### src/rtl/reg_decr_nstage_valrdy.sv
// reg_decr_nstage_valrdy: elastic val/rdy pipeline decrementing by one per stage; REG_DECR_NSTAGE_SAT_EN selects saturating decrement
module reg_decr_nstage_valrdy #(
  parameter int p_nstages = 2
) (
  input  logic       clk,
  input  logic       reset,
  input  logic       in_val,
  output logic       in_rdy,
  input  logic [7:0] in_msg,
  output logic       out_val,
  input  logic       out_rdy,
  output logic [7:0] out_msg,
  output logic [3:0] occupancy
);
  logic [p_nstages-1:0]      val_q, val_d;
  logic [p_nstages-1:0][7:0] dat_q, dat_d;
  logic [p_nstages:0]        rdy;
  logic [3:0]                occ_q, occ_d;
  logic                      in_xfer;
  function automatic logic [7:0] dec(input logic [7:0] x);
`ifdef REG_DECR_NSTAGE_SAT_EN
    return x == 8'h00 ? 8'h00 : x - 8'd1;
`else
    return x - 8'd1;
`endif
  endfunction
  always_comb begin
    rdy = '0;
    rdy[p_nstages] = out_rdy;
    for (int k = p_nstages - 1; k >= 0; k--) rdy[k] = !val_q[k] || rdy[k+1];
    in_rdy = !reset && rdy[0];
    in_xfer = in_val && in_rdy;
    val_d = '0;
    dat_d = '0;
    val_d[0] = in_xfer || (val_q[0] && !rdy[1]);
    dat_d[0] = in_xfer ? dec(in_msg) : dat_q[0];
    for (int k = 1; k < p_nstages; k++) begin
      val_d[k] = (val_q[k-1] && rdy[k]) || (val_q[k] && !rdy[k+1]);
      dat_d[k] = (val_q[k-1] && rdy[k]) ? dec(dat_q[k-1]) : dat_q[k];
    end
    occ_d = '0;
    for (int k = 0; k < p_nstages; k++) occ_d = occ_d + 4'(val_d[k]);
  end
  always_ff @(posedge clk) begin
    if (reset) begin
      val_q <= '0;
      dat_q <= '0;
      occ_q <= '0;
    end else begin
      val_q <= val_d;
      dat_q <= dat_d;
      occ_q <= occ_d;
    end
  end
  assign out_val   = val_q[p_nstages-1];
  assign out_msg   = dat_q[p_nstages-1];
  assign occupancy = occ_q;
endmodule

### config.mk
export PLATFORM = ihp-sg13g2
export DESIGN_NAME = reg_decr_nstage_valrdy
export DESIGN_NICKNAME = d
export VERILOG_FILES = /design/src/rtl/reg_decr_nstage_valrdy.sv
export SDC_FILE = /design/constraint.sdc
export NUM_CORES = 1
export LEC_CHECK = 0
export ABC_CLOCK_PERIOD_IN_PS = 1390
export BUFFER_PORTS_ARGS = -buffer_cell sg13g2_buf_1
export CAP_MARGIN = 20
export CORE_AREA = 22 22 85 88
export DETAILED_ROUTE_END_ITERATION = 10
export DIE_AREA = 0 0 107 110
export MAX_ROUTING_LAYER = Metal4
export PLACE_DENSITY = 0.84
export SETUP_SLACK_MARGIN = 0.5
export SYNTH_ARGS = -nofsm -noshare
export SYNTH_HDL_FRONTEND = slang
export SYNTH_SLANG_ARGS = --single-unit
### constraint.sdc
create_clock -name clk -period 1.39 [get_ports clk]
set_clock_uncertainty 0.05 [all_clocks]
set_input_delay 0.0695 -clock clk [delete_from_list [all_inputs] [get_ports clk]]
set_output_delay 0.0695 -clock clk [all_outputs]
set_load 0.005 [all_outputs]
### ihp-sg13g2_excerpts/config.mk
# Some lines of ihp-sg13g2/config.mk
# A value set with ?= is a default, which the design's own settings replace.
export DONT_USE_CELLS += \
sg13g2_lgcp_1 \
sg13g2_sighold \
sg13g2_slgcp_1 \
sg13g2_dfrbp_2
export CORE_MARGIN ?= 17.5
export PLACE_DENSITY ?= 0.65
export MIN_ROUTING_LAYER    ?= Metal2
export MAX_ROUTING_LAYER    ?= Metal5
### ihp-sg13g2_excerpts/tech.lef
# Some lines of ihp-sg13g2/lef/sg13g2_tech.lef
LAYER Metal1
  TYPE ROUTING ;
  DIRECTION HORIZONTAL ;
  PITCH 0.42 ;
  WIDTH 0.16 ;
END Metal1
LAYER Metal2
  TYPE ROUTING ;
  DIRECTION VERTICAL ;
  PITCH 0.48 ;
  WIDTH 0.20 ;
END Metal2
LAYER Metal3
  TYPE ROUTING ;
  DIRECTION HORIZONTAL ;
  PITCH 0.42 ;
  WIDTH 0.20 ;
END Metal3
LAYER Metal4
  TYPE ROUTING ;
  DIRECTION VERTICAL ;
  PITCH 0.48 ;
  WIDTH 0.20 ;
END Metal4
LAYER Metal5
  TYPE ROUTING ;
  DIRECTION HORIZONTAL ;
  PITCH 0.42 ;
  WIDTH 0.20 ;
END Metal5
# Some lines of ihp-sg13g2/lef/sg13g2_stdcell.lef
SITE CoreSite
  CLASS CORE ;
  SIZE 0.48 BY 3.78 ;
END CoreSite
### ihp-sg13g2_excerpts/setRC.tcl
# Some lines of ihp-sg13g2/setRC.tcl
# Resistance in kohm and capacitance in pF, per um of wire. Final timing uses extracted values instead.
set_layer_rc -layer Metal2 -resistance 2.53519E-03 -capacitance 1.69121E-04
set_layer_rc -layer Metal3 -resistance 1.54329E-03 -capacitance 1.82832E-04
set_layer_rc -layer Metal4 -resistance 6.31424E-04 -capacitance 1.66454E-04
set_layer_rc -layer Metal5 -resistance 6.84051E-04 -capacitance 8.57431E-05
set_wire_rc -signal -resistance 2.07259E-03 -capacitance 1.73072E-04
set_wire_rc -clock -resistance 2.48603E-03 -capacitance 1.44812E-04
### ihp-sg13g2_excerpts/cells.lib
/* Excerpt of the cell library that the flow read, with its values unchanged. It holds, for a
   selection of cell families, the type with the most instances after synthesis (run 1). It also
   covers part of the worst setup path after layout (run 1). Delay tables are given for some arcs of
   that path. Further tables are examples, with their first few index points only. Other cells,
   attributes and tables are omitted. */
/* ihp-sg13g2/lib/sg13g2_stdcell_typ_1p20V_25C.lib */
library (sg13g2_stdcell_typ_1p20V_25C) {
  delay_model : table_lookup;
  capacitive_load_unit (1,pf);
  leakage_power_unit : "1pW";
  time_unit : "1ns";
  voltage_unit : "1V";
  nom_temperature : 25;
  nom_voltage : 1.2;
  operating_conditions (sg13g2_stdcell_typ_1p20V_25C) {
    process : 1;
    temperature : 25;
    voltage : 1.2;
  }
  power_lut_template (POWER_7x7ds1) {
    variable_1 : input_transition_time;
    variable_2 : total_output_net_capacitance;
  }
  lu_table_template (TIMING_DELAY_7x7ds1) {
    variable_1 : input_net_transition;
    variable_2 : total_output_net_capacitance;
  }
  power_lut_template (passive_POWER_7x1ds1) {
    variable_1 : input_transition_time;
  }
  cell (sg13g2_a21oi_1) {
    area : 9.072;
    cell_leakage_power : 114.477;
    pin (Y) {
      direction : "output";
      function : "!((A1*A2)+B1)";
      timing () {
        related_pin : "A2";
        timing_sense : negative_unate;
        timing_type : combinational;
        cell_fall (TIMING_DELAY_7x7ds1) {
          index_1 ("0.0186, 0.0966, 0.174, 0.3294, 0.6408, 1.263, 2.5074");
          index_2 ("0.001, 0.0234, 0.039, 0.0648, 0.108, 0.18, 0.3");
          values ( \
            "0.0437264, 0.138243, 0.202253, 0.307777, 0.484323, 0.777835, 1.26719", \
            "0.0725252, 0.175583, 0.240124, 0.345771, 0.522307, 0.816419, 1.30523", \
            "0.0914559, 0.207923, 0.275062, 0.381905, 0.558629, 0.85247, 1.34211", \
            "0.117786, 0.261257, 0.336195, 0.449849, 0.629933, 0.924408, 1.41415", \
            "0.153592, 0.344823, 0.436272, 0.566693, 0.762833, 1.06775, 1.55973", \
            "0.200996, 0.46861, 0.587389, 0.752247, 0.983912, 1.32493, 1.84301", \
            "0.265774, 0.637842, 0.805929, 1.027, 1.32473, 1.73945, 2.33171" \
          );
        }
      }
    }
    pin (A1) {
      direction : "input";
      capacitance : 0.00301392;
    }
    pin (A2) {
      direction : "input";
      capacitance : 0.00304949;
    }
    pin (B1) {
      direction : "input";
      capacitance : 0.00287829;
    }
  }
  cell (sg13g2_buf_1) {
    area : 7.2576;
    cell_leakage_power : 110.317;
    pin (X) {
      direction : "output";
      function : "A";
    }
    pin (A) {
      direction : "input";
      capacitance : 0.00226339;
    }
  }
  cell (sg13g2_dfrbpq_1) {
    area : 48.9888;
    cell_leakage_power : 510.516;
    pin (Q) {
      direction : "output";
      function : "IQ";
    }
    pin (CLK) {
      direction : "input";
      capacitance : 0.00276968;
      internal_power () {
        rise_power (passive_POWER_7x1ds1) {
          index_1 ("0.0186, 0.0966");
          values ( \
            "0.0110468, 0.0106605" \
          );
        }
      }
    }
    pin (D) {
      direction : "input";
      capacitance : 0.00141962;
    }
    pin (RESET_B) {
      direction : "input";
      capacitance : 0.00508666;
    }
    ff (IQ,IQN) {
      clear : "RESET_B'";
      clocked_on : "CLK";
      next_state : "D";
    }
  }
  cell (sg13g2_dfrbpq_2) {
    area : 50.8032;
    pin (Q) {
      direction : "output";
      function : "IQ";
      timing () {
        related_pin : "CLK";
        timing_sense : non_unate;
        timing_type : rising_edge;
        cell_fall (TIMING_DELAY_7x7ds1) {
          index_1 ("0.0186, 0.0966, 0.174, 0.3294, 0.6408, 1.263, 2.5074");
          index_2 ("0.001, 0.0468, 0.078, 0.1296, 0.216, 0.36, 0.6");
          values ( \
            "0.166796, 0.229169, 0.264228, 0.321604, 0.417295, 0.576601, 0.841756", \
            "0.204373, 0.266674, 0.301771, 0.359087, 0.454836, 0.614001, 0.879566", \
            "0.229688, 0.291984, 0.327085, 0.384473, 0.480137, 0.639458, 0.904642", \
            "0.266348, 0.328652, 0.363775, 0.42114, 0.516847, 0.676008, 0.941281", \
            "0.317347, 0.379652, 0.414753, 0.472102, 0.567793, 0.727, 0.992259", \
            "0.386113, 0.448498, 0.483598, 0.540978, 0.636648, 0.795895, 1.06114", \
            "0.47277, 0.535037, 0.570129, 0.627507, 0.723248, 0.882508, 1.14765" \
          );
        }
      }
    }
    pin (CLK) {
      direction : "input";
      capacitance : 0.00277906;
    }
    pin (D) {
      direction : "input";
      capacitance : 0.00142328;
    }
    pin (RESET_B) {
      direction : "input";
      capacitance : 0.00513072;
    }
    ff (IQ,IQN) {
      clear : "RESET_B'";
      clocked_on : "CLK";
      next_state : "D";
    }
  }
  cell (sg13g2_o21ai_1) {
    area : 9.072;
    cell_leakage_power : 126.64;
    pin (Y) {
      direction : "output";
      function : "!((A1+A2)*B1)";
      internal_power () {
        related_pin : "B1";
        rise_power (POWER_7x7ds1) {
          index_1 ("0.0186, 0.0966");
          index_2 ("0.001, 0.0234");
          values ( \
            "0.00172614, 0.00224959", \
            "0.00156982, 0.00200902" \
          );
        }
      }
    }
    pin (A1) {
      direction : "input";
      capacitance : 0.00337155;
    }
    pin (A2) {
      direction : "input";
      capacitance : 0.0033406;
    }
    pin (B1) {
      direction : "input";
      capacitance : 0.00320963;
    }
  }
  cell (sg13g2_xnor2_1) {
    area : 14.5152;
    cell_leakage_power : 194.767;
    pin (Y) {
      direction : "output";
      function : "!(A^B)";
    }
    pin (A) {
      direction : "input";
      capacitance : 0.00562179;
    }
    pin (B) {
      direction : "input";
      capacitance : 0.00508831;
    }
  }
}
### The excerpt's cells in the synthesized netlist (run 1)

Instances and area
* dfrbpq_1: number 20, area 979.8 um^2
* o21ai_1: number 16, area 145.2 um^2
* a21oi_1: number 11, area 99.8 um^2
* buf_1: number 11, area 79.8 um^2
* xnor2_1: number 9, area 130.6 um^2
* types not in the excerpt (22): number 48, area 513.4 um^2
* all cells: number 115, area 1948.6 um^2

### Slew, load and delay along the final worst setup path (run 1)

With extracted wires. A load is pins plus wire; the timer also models wire resistance, so a delay can differ from the table's value at that load.

* path kind: reg-to-reg
* launch clock arrival: 0.1882 ns

Arc by arc
* dfrbpq_2: timing arc CLK -> Q, edges rise -> fall, input wire delay 0.0000 ns, input slew 0.0577 ns, fanout 2, load 0.0098 pF, arc delay 0.1975 ns, output arrival 0.3857 ns
* or4_2: timing arc A -> X, edges fall -> fall, input wire delay 0.0001 ns, input slew 0.0288 ns, fanout 4, load 0.0181 pF, arc delay 0.2744 ns, output arrival 0.6602 ns
* nor4_2: timing arc D -> Y, edges fall -> rise, input wire delay 0.0002 ns, input slew 0.0750 ns, fanout 1, load 0.0064 pF, arc delay 0.1126 ns, output arrival 0.7730 ns
* xnor2_1: timing arc B -> Y, edges rise -> rise, input wire delay 0.0001 ns, input slew 0.1182 ns, fanout 1, load 0.0040 pF, arc delay 0.1156 ns, output arrival 0.8886 ns
* a21oi_1: timing arc A2 -> Y, edges rise -> fall, input wire delay 0.0000 ns, input slew 0.0778 ns, fanout 1, load 0.0036 pF, arc delay 0.0774 ns, output arrival 0.9660 ns

* data arrival time: 0.9660 ns
* data required time: 1.4199 ns
* path slack: 0.4539 ns

==> results.py, run 1 <==
metrics = {
    "floorplan": {
        "die_y_um": 110,
        "start_util_pct": 48.23,
        "tapCellCount": 0,
        "die_w_um": 107,
        "num_rows": 17,
        "core_um2": 4041,
        "dieArea_um2": 11770,
        "io_pins": 26,
    },
    "clock_tree": {
        "cts_buffer_depth": 2,
        "tritoncts": "done",
        "insertion_delay_ns": 0.19,
        "hold_buffers": 0,
        "cts_root_buf": "buf_2",
        "clk_pin_slew_ns": 0.06,
        "tritoncts.num_buffers": 5,
        "cts_max_level": 2,
        "cts.sinks": 20,
    },
    "synth": {
        "synth_largest_area_cell": "dfrbpq_1",
        "synth.most_common_cell": "dfrbpq_1",
        "yosys-top-cells-area": "dfrbpq_1 50%, o21ai_1 7.4%, xnor2_1 6.7%",
        "ys_ff_latch": 20,
        "syn-cell-area_um2": 1949,
        "ys.flop_type": "dfrbpq_1",
        "synth_top_area_share_pct": 50.28,
        "synth_common_cells": "20 x dfrbpq_1, 16 x o21ai_1, 11 x a21oi_1, 11 x buf_1, 9 x xnor2_1",
        "synth_warnings": 1,
        "syn_inst": 115,
        "yosysSeqAreaShare_pct": 50.28,
        "ys_types": 27,
        "synth.avg_cell_area_um2": 16.94,
    },
    "setup_path": {
        "timing.critical_path.to": "out_msg[7]$_SDFFE_PP0P_",
        "worstSetupEndpointType": "flop",
        "critPathLaunch": "dat_q[1]$_SDFFE_PP0P_",
        "r2r_end": "out_msg[7]$_SDFFE_PP0P_",
        "crit_arrival_ns": 0.97,
        "critPathMaxStageDelay_ns": 0.27,
        "reg2reg_depth": 4,
        "cp.required_ns": 1.42,
        "critical_path.max_fanout": 4,
        "r2r_slack_ns": 0.45,
        "cp-start-kind": "flop",
        "cp_slowest_cell": "or4_2",
        "path_cells": "or4_2, nor4_2, xnor2_1, a21oi_1",
        "critPathKind": "flop to flop",
        "r2r_start": "dat_q[1]$_SDFFE_PP0P_",
    },
    "routing": {
        "drtPass1Iterations": 4,
        "drt-metal2-wl_um": 2079,
        "routedWlPerCell_um": 20.29,
        "drt-vias-per-instance": 5.211,
        "routed_wl_um": 3550,
        "remaining_drc_errors": 0,
        "wl_metal3_um": 1406,
        "drt_iter0_markers": 66,
        "vias": 912,
        "wl_metal4_um": 63,
        "ant_nets": 0,
    },
    "power": {
        "p_sw_share_pct": 18.13,
        "clockPowerShare_pct": 18.1,
        "cellPowerDensity_nw_per_um2": 503.9,
        "leakage_uw": 0.1120,
        "peakVddDrop_v": 0.003847,
        "internal-power_uw": 987.9,
        "p_total_uw": 1207,
        "seq_power_share_pct": 69.6,
        "power.switching_uw": 218.8,
        "combinationalPowerShare_pct": 12.3,
    },
    "placement": {
        "gp_congestion": 0.6127,
        "dp_cells": 147,
        "dp_hpwl_um": 2587,
        "io_buffers": 23,
    },
    "timing": {
        "final.period_utilization_pct": 67.35,
        "finalSetupViolations": 0,
        "slew_viol_final": 0,
        "drv_fanout": 0,
        "fin_hold_ws_ns": 0.05957,
        "rsz0062_at_grt": "yes",
        "slew-limit-headroom_pct": 93.40,
        "tns_ns": 0,
        "period_minus_slack_ns": 0.9361,
        "tightest_slew_ns": 0.1654,
        "max_freq_ghz": 1.068,
        "hold_viol": 0,
    },
    "finish": {
        "diodes": 0,
        "drive_gt1_share_pct": 14.29,
        "fin_cells": 175,
        "fill_cells": 218,
        "nets": 186,
        "area_growth_pct": 22.91,
    },
    "global_routing": {
        "grt_pass1_wl_um": 5349,
        "grt_max_degree": 9,
        "grt_usage_pct": 5.986,
        "antenna_found_initial": 0,
        "grt_pass1_vias": 910,
        "grt.overflow.total": 0,
    },
    "hold_path": {
        "hp-class": "input port to flop",
    },
    "job": {
        "cap_violations": 0,
    },
    "status": {
        "status": "complete, no violations",
    },
}
## critical path, delay by kind of cell (launching register included)
kind             cells  cell delay, ns
XOR/XNOR             1            0.12
flip-flops           1            0.20
AND/OR/NAND/NOR      2            0.38
AO/OA/AOI/OAI        1            0.08
## cell families after synthesis
kind of cell | Yosys count | share of synthesized area [%]
other cells | 2 | 0.7449
simple gates | 35 | 18.06
compound gates | 28 | 13.13
flops | 20 | 50.28
xor+xnor | 11 | 8.194
mux | 1 | 0.9311
buf+inv | 18 | 8.659
## state kept, by name (all words and copies together), names as in the netlist
register and flops:
dat_q 8, out_msg 8, occupancy 2, val_q 2
## power by group through the flow
stage               logic, uW  registers (uW)  clock network [uW]
detailed placement        121             854                   0
global route              167             841                 251
finish                    148             840                 219
global placement          117             852                   0
CTS                       135             841                 228
floorplan                96.4             849                   0
## per-layer routing
| layer | track usage (%) | vias to the layer above | part of all wire [%] |
|---|---|---|---|
| Metal5 | - | - | 0 |
| Metal4 | 0 | 0 | 1.8 |
| Metal3 | 6.465 | 14 | 40 |
| Metal2 | 11.36 | 406 | 59 |
| Metal1 | - | 492 | - |
## stage by stage
step                worst slack (ns)  instance area, um^2  utilization, %
CTS                           0.4334                 2315           57.30
finish                        0.4539                 2395           59.27
floorplan                     0.4798                 2096               -
detailed placement            0.3054                 2145           53.08
global placement              0.3891                 2145           53.08
global route                  0.4006                 2395           59.27
## final cells by class
| type | count | area [um^2] | area share, % |
|---|---|---|---|
| sequential | 20 | 987.0 | 41.21 |
| multi-input combinational | 75 | 800.2 | 33.41 |
| timing repair buffer | 47 | 362.9 | 15.15 |
| tie | 22 | 159.7 | 6.667 |
| clock buffer | 8 | 67.13 | 2.803 |
| inverter | 3 | 18.14 | 0.7576 |
## layout by cell type, fill, tap and decap left out
master and n:
mux2_1 1, nand2b_1 2, nor2_2 1, nor2b_2 2
inv_2 1, nor4_2 2, nand2_1 3, and2_1 2
buf_1 44, nor2_1 7, nor3_2 2, nand3b_1 1
nor3_1 3, tielo 2, a22oi_1 1, xnor2_1 9
nor2b_1 1, dfrbpq_1 16, xor2_1 2, nand3_1 6
buf_4 2, or4_2 1, buf_2 9, o21ai_1 16
tiehi 20, dfrbpq_2 4, inv_1 2, nand2_2 1
or4_1 1, a21oi_1 11
## worst min-delay path by stage
stage                            startpoint                 endpoint  slack [ns]  depth (start not counted)
floorplan                         in_msg[5]    dat_q[5]$_SDFFE_PP0P_        0.13                          2
global placement                     in_val  occupancy[0]$_SDFF_PP0_        0.23                          3
detailed placement  out_msg[1]$_SDFFE_PP0P_  out_msg[1]$_SDFFE_PP0P_        0.24                          2
CTS                                  in_val  occupancy[0]$_SDFF_PP0_        0.04                          3
global route                      in_msg[7]    dat_q[7]$_SDFFE_PP0P_        0.05                          3
finish                            in_msg[3]    dat_q[3]$_SDFFE_PP0P_        0.06                          3
## repair_timing
action / 4_1_cts / 5_1_grt
setup buffers: 11 / 9
cloned: 0 / 0
resized for setup: 6 / 4
endpoints found under the setup margin: 15 / 13
hold endpoints to repair: 0 / 0
pin swaps: 9 / 8
No activity file was read; power rests on OpenSTA's default activity.
==> inputs of run 2 (changes only) <==
--- a/config.mk
+++ b/config.mk
@@ -5,7 +5,7 @@
 export SDC_FILE = /design/constraint.sdc
 export NUM_CORES = 1
 export LEC_CHECK = 0
-export ABC_CLOCK_PERIOD_IN_PS = 1390
+export ABC_CLOCK_PERIOD_IN_PS = 900
 export BUFFER_PORTS_ARGS = -buffer_cell sg13g2_buf_1
 export CAP_MARGIN = 20
 export CORE_AREA = 22 22 85 88
==> constraint.sdc (replaced) <==
create_clock -name clk -period 0.9 [get_ports clk]
set_clock_uncertainty 0.05 [all_clocks]
set_input_delay 0.045 -clock clk [delete_from_list [all_inputs] [get_ports clk]]
set_output_delay 0.045 -clock clk [all_outputs]
set_load 0.005 [all_outputs]
==> results.py, run 2 (same netlist as run 1, synthesis figures left out) <==
metrics = {
    "finish": {
        "diodes": 0,
        "nets": 194,
        "fill_cells": 207,
        "final_util_pct": 64.12,
        "fin_cells": 183,
        "final_cell_area_um2": 2591,
        "final_common_cell": "buf_1",
        "drive_gt1_share_pct": 29.51,
        "final_cell_mix": "35 x buf_1, 23 x buf_2, 20 x tiehi",
        "area_growth_pct": 32.96,
    },
    "routing": {
        "drt-vias-per-instance": 5.055,
        "routed_wl_um": 3869,
        "drt_iter0_markers": 92,
        "ant_nets": 0,
        "remaining_drc_errors": 0,
        "vias": 925,
        "routedWlPerCell_um": 21.14,
        "drtPass1Iterations": 4,
    },
    "power": {
        "power.switching_uw": 351.3,
        "cellPowerDensity_nw_per_um2": 738.2,
        "leakage_uw": 0.1064,
        "peakVddDrop_v": 0.003401,
        "seq_power_share_pct": 68.1,
        "clockPowerShare_pct": 17.6,
        "internal-power_uw": 1561,
        "p_sw_share_pct": 18.37,
        "combinationalPowerShare_pct": 14.2,
    },
    "setup_path": {
        "crit_arrival_ns": 0.97,
        "critPathLaunch": "val_q[1]$_SDFF_PP0_",
        "r2r_start": "val_q[1]$_SDFF_PP0_",
        "cp-start-kind": "flop",
        "worstSetupEndpointType": "flop",
        "critPathKind": "flop to flop",
        "cp.required_ns": 0.92,
        "critical_path.max_fanout": 8,
    },
    "global_routing": {
        "grt_usage_pct": 6.396,
        "grt.overflow.total": 0,
        "grt_pass1_vias": 935,
        "antenna_found_initial": 0,
        "grt_pass1_wl_um": 5716,
        "grt_max_degree": 9,
    },
    "placement": {
        "dp_cells": 161,
        "place_area_um2": 2261,
        "pre_cts_ws_ns": -0.05550,
        "dp_hpwl_um": 2880,
        "io_buffers": 23,
        "gp_congestion": 0.6363,
    },
    "clock_tree": {
        "clk_pin_slew_ns": 0.06,
        "tritoncts.num_buffers": 5,
        "tritoncts": "done",
        "cts.sinks": 20,
        "insertion_delay_ns": 0.20,
        "cts_root_buf": "buf_2",
        "cts_max_level": 2,
        "cts_buffer_depth": 2,
    },
    "timing": {
        "hold_viol": 0,
        "drv_fanout": 0,
        "finalSetupViolations": 12,
        "slew-limit-headroom_pct": 90.97,
        "period_minus_slack_ns": 0.9570,
        "tightest_slew_ns": 0.2264,
        "max_freq_ghz": 1.045,
        "fin_ws_ns": -0.05695,
        "slew_viol_final": 0,
        "final.period_utilization_pct": 106.3,
        "rsz0062_at_grt": "yes",
    },
    "status": {
        "violations": "negative setup slack",
        "status": "finished, violations left",
    },
    "floorplan": {
        "core_um2": 4041,
        "start_util_pct": 48.23,
        "die_y_um": 110,
        "tapCellCount": 0,
        "io_pins": 26,
        "num_rows": 17,
        "dieArea_um2": 11770,
        "die_w_um": 107,
    },
    "hold_path": {
        "hold_start": "in_msg[7]",
        "hp-class": "input port to flop",
    },
    "job": {
        "cap_violations": 0,
    },
}
-- run 2: changes by cell type in the layout (fill, tap and decap cells not counted), moves of 3 or more --
cell	delta
buf_2	+14
dfrbpq_2	+5
dfrbpq_1	-5
nor2_1	-3
a21oi_2	+4
buf_8	+5
nor2_2	+3
a21oi_1	-4
buf_1	-9
-- run 2: worst max-delay path, stage by stage (launching register included) --
cell and delay (ns):
dfrbpq_2 0.21, nand3b_1 0.07, nand3_1 0.17, buf_2 0.16, buf_1 0.08, o21ai_1 0.09
-- run 2: area by class of cell --
cell class	count	area [um^2]	share of cell area [%]
Multi-Input combinational cell	75	836.4	32.28
Timing Repair Buffer	55	513.5	19.82
Sequential cell	20	996.1	38.45
Clock buffer	8	67.13	2.591
Tie cell	22	159.7	6.162
Inverter	3	18.14	0.7003
-- run 2: power by group through the flow --
stage / registers (uW) / clock network [uW] / logic (uW)
after global placement: 1310 / 0 / 203
after floorplan: 1310 / 0 / 152
final: 1300 / 337 / 273
after global routing: 1310 / 372 / 302
after CTS: 1300 / 348 / 246
after detailed placement: 1320 / 0 / 214
-- run 2: worst paths after layout --
kind	to	slack, ns	cells after the start
min reg2reg	dat_q[7]$_SDFFE_PP0P_	0.29	2
min	dat_q[7]$_SDFFE_PP0P_	0.03	3
max	dat_q[7]$_SDFFE_PP0P_	-0.06	5
max reg2reg	dat_q[7]$_SDFFE_PP0P_	-0.06	5
-- run 2: timing repair --
item,CTS,global route
hold buffers,0,0
resized for setup,21,20
endpoints found under the hold margin,0,0
setup endpoints to repair,32,32
pin swaps,4,5
setup buffers,8,6
-- run 2: routing by layer --
| layer | GRT usage [%] | vias up | wire [um] |
|---|---|---|---|
| Metal1 | - | 507 | - |
| Metal2 | 12.70 | 404 | 2283 |
| Metal3 | 6.465 | 14 | 1494 |
| Metal4 | 0 | 0 | 92 |
| Metal5 | - | - | 0 |
-- run 2: metrics by stage --
stage	hold WS (ns)	power (uW)	TNS [ns]
2_1_floorplan	0.1048	1466	-0.01474
3_3_place_gp	0.2012	1516	0
6_report	0.03402	1913	-0.2727
4_1_cts	0.01688	1892	-0.1718
5_1_grt	0.02379	1980	-1.001
3_5_place_dp	0.2191	1532	-0.1442
==> inputs of run 3 (changes only) <==
--- a/config.mk
+++ b/config.mk
@@ -5,14 +5,14 @@
 export SDC_FILE = /design/constraint.sdc
 export NUM_CORES = 1
 export LEC_CHECK = 0
-export ABC_CLOCK_PERIOD_IN_PS = 900
+export ABC_CLOCK_PERIOD_IN_PS = 800
 export BUFFER_PORTS_ARGS = -buffer_cell sg13g2_buf_1
 export CAP_MARGIN = 20
-export CORE_AREA = 22 22 85 88
+export CORE_MARGIN = 22
+export CORE_UTILIZATION = 48
 export DETAILED_ROUTE_END_ITERATION = 10
-export DIE_AREA = 0 0 107 110
 export MAX_ROUTING_LAYER = Metal4
-export PLACE_DENSITY = 0.84
+export PLACE_DENSITY = 0.85
 export SETUP_SLACK_MARGIN = 0.5
 export SYNTH_ARGS = -nofsm -noshare
 export SYNTH_HDL_FRONTEND = slang
==> constraint.sdc (replaced) <==
create_clock -name clk -period 0.8 [get_ports clk]
set_clock_uncertainty 0.05 [all_clocks]
set_input_delay 0.04 -clock clk [delete_from_list [all_inputs] [get_ports clk]]
set_output_delay 0.04 -clock clk [all_outputs]
set_load 0.005 [all_outputs]
==> results.py, run 3 (same netlist as run 1, synthesis figures left out) <==
metrics = {
    "setup_path": {
        "crit_arrival_ns": 0.99,
        "cp_slowest_cell": "or4_2",
        "worstSetupEndpointType": "flop",
        "cp-start-kind": "flop",
        "critical_path.max_fanout": 3,
        "cp.required_ns": 0.84,
        "critPathKind": "flop to flop",
        "critPathMaxStageDelay_ns": 0.27,
        "path_cells": "or4_2, nor4_2, xnor2_1, a21oi_1",
    },
    "clock_tree": {
        "cts_buffer_depth": 2,
        "cts.sinks": 20,
        "cts_root_buf": "buf_2",
        "insertion_delay_ns": 0.20,
        "tritoncts": "done",
        "tritoncts.num_buffers": 5,
        "clk_pin_slew_ns": 0.07,
        "cts_max_level": 2,
    },
    "status": {
        "status": "finished, violations left",
        "violations": "negative setup slack",
    },
    "floorplan": {
        "die_w_um": 107.7,
        "dieArea_um2": 11600,
        "start_util_pct": 50.85,
        "io_pins": 26,
        "die_y_um": 107.7,
        "tapCellCount": 0,
        "num_rows": 16,
        "core_um2": 3832,
    },
    "power": {
        "p_sw_share_pct": 19.10,
        "internal-power_uw": 1750,
        "cellPowerDensity_nw_per_um2": 823.9,
        "clockPowerShare_pct": 18.2,
        "power.switching_uw": 413.1,
        "peakVddDrop_v": 0.005595,
        "combinationalPowerShare_pct": 14.4,
        "leakage_uw": 0.09061,
        "seq_power_share_pct": 67.4,
    },
    "global_routing": {
        "antenna_found_initial": 0,
        "grt_pass1_vias": 987,
        "grt_max_degree": 9,
        "grt_usage_pct": 7.221,
        "grt.overflow.total": 0,
        "grt_pass1_wl_um": 6134,
    },
    "timing": {
        "drv_fanout": 0,
        "final.period_utilization_pct": 119.6,
        "max_freq_ghz": 1.045,
        "tightest_slew_ns": 0.1815,
        "slew-limit-headroom_pct": 92.76,
        "hold_viol": 0,
        "period_minus_slack_ns": 0.9565,
        "slew_viol_final": 0,
        "fin_ws_ns": -0.1565,
        "rsz0062_at_grt": "yes",
        "finalSetupViolations": 19,
    },
    "routing": {
        "ant_nets": 0,
        "wl_metal3_um": 1500,
        "remaining_drc_errors": 0,
        "wl_metal4_um": 208,
        "routed_wl_um": 4111,
        "routedWlPerCell_um": 21.52,
        "drt-metal2-wl_um": 2402,
        "drtPass1Iterations": 4,
        "vias": 988,
        "drt_iter0_markers": 96,
        "drt-vias-per-instance": 5.173,
    },
    "placement": {
        "io_buffers": 23,
        "gp_congestion": 0.6614,
        "place_area_um2": 2335,
        "dp_hpwl_um": 2971,
    },
    "finish": {
        "nets": 202,
        "final_cell_mix": "39 x buf_1, 28 x buf_2, 20 x tiehi",
        "drive_gt1_share_pct": 27.23,
        "multi_input_area_um2": 827.4,
        "final_cell_area_um2": 2625,
        "diodes": 0,
        "fill_cells": 188,
        "final_util_pct": 68.51,
        "seqCellArea_um2": 988.8,
        "area_growth_pct": 34.73,
        "final_common_cell": "buf_1",
    },
    "hold_path": {
        "hp-class": "input port to flop",
    },
    "job": {
        "cap_violations": 0,
    },
}
==> run 3: per-stage QoR <==
| stage | hold WS [ns] | total power, uW | TNS, ns | std cells | worst slack, ns |
|---|---|---|---|---|---|
| 5_1_grt | -0.005941 | 2250 | -3.083 | 191 | -0.2178 |
| 2_1_floorplan | 0.09984 | 1649 | -0.6530 | 135 | -0.1101 |
| 3_3_place_gp | 0.2008 | 1719 | -0.4656 | 168 | -0.09853 |
| 3_5_place_dp | 0.2135 | 1738 | -0.9239 | 168 | -0.1494 |
| 6_report | 0.004306 | 2163 | -2.106 | 191 | -0.1565 |
| 4_1_cts | -0.001572 | 2132 | -1.211 | 187 | -0.1407 |
==> run 3: layer usage <==
| metal | GRT usage [%] | part of all wire, % | up-vias |
|---|---|---|---|
| Metal2 | 15.19 | 58 | 424 |
| Metal5 | - | 0 | - |
| Metal4 | 0 | 5.1 | 0 |
| Metal3 | 6.667 | 36 | 36 |
| Metal1 | - | - | 528 |
==> run 3: power by group through the flow <==
stage	registers (uW)	clock network [uW]	logic, uW
finish	1460	394	310
global route	1460	447	342
CTS	1460	392	283
detailed placement	1480	0	256
global placement	1480	0	242
floorplan	1480	0	172
==> run 3: timing repair <==
action,in CTS,in global routing
setup buffers,11,4
endpoints found under the hold margin,1,1
gates resized for setup,12,17
pin swaps,3,9
endpoints found under the setup margin,32,32
==> run 3: final timing paths <==
kind,start,endpoint,slack [ns],cells after the start
hold reg to reg,out_msg[1]$_SDFFE_PP0P_,out_msg[1]$_SDFFE_PP0P_,0.27,2
setup reg to reg,dat_q[1]$_SDFFE_PP0P_,out_msg[7]$_SDFFE_PP0P_,-0.16,4
hold / removal,in_msg[5],dat_q[5]$_SDFFE_PP0P_,0.004,3
setup / recovery,dat_q[1]$_SDFFE_PP0P_,out_msg[7]$_SDFFE_PP0P_,-0.16,4
==> run 3: worst max-delay path: cells and delay by family (launching register included) <==
family / cells / cell delay, ns
AO/OA/AOI/OAI: 1 / 0.08
flip-flops: 1 / 0.20
AND/OR/NAND/NOR: 2 / 0.39
XOR/XNOR: 1 / 0.13
==> run 3: final cells by class <==
cell class / instances / share of cell area (%)
multi-input cells: 75 / 31.51
clock buffers: 8 / 2.557
flip-flops and latches: 20 / 37.66
inverters: 3 / 0.6911
repair buffers: 63 / 21.49
tie cells: 22 / 6.082
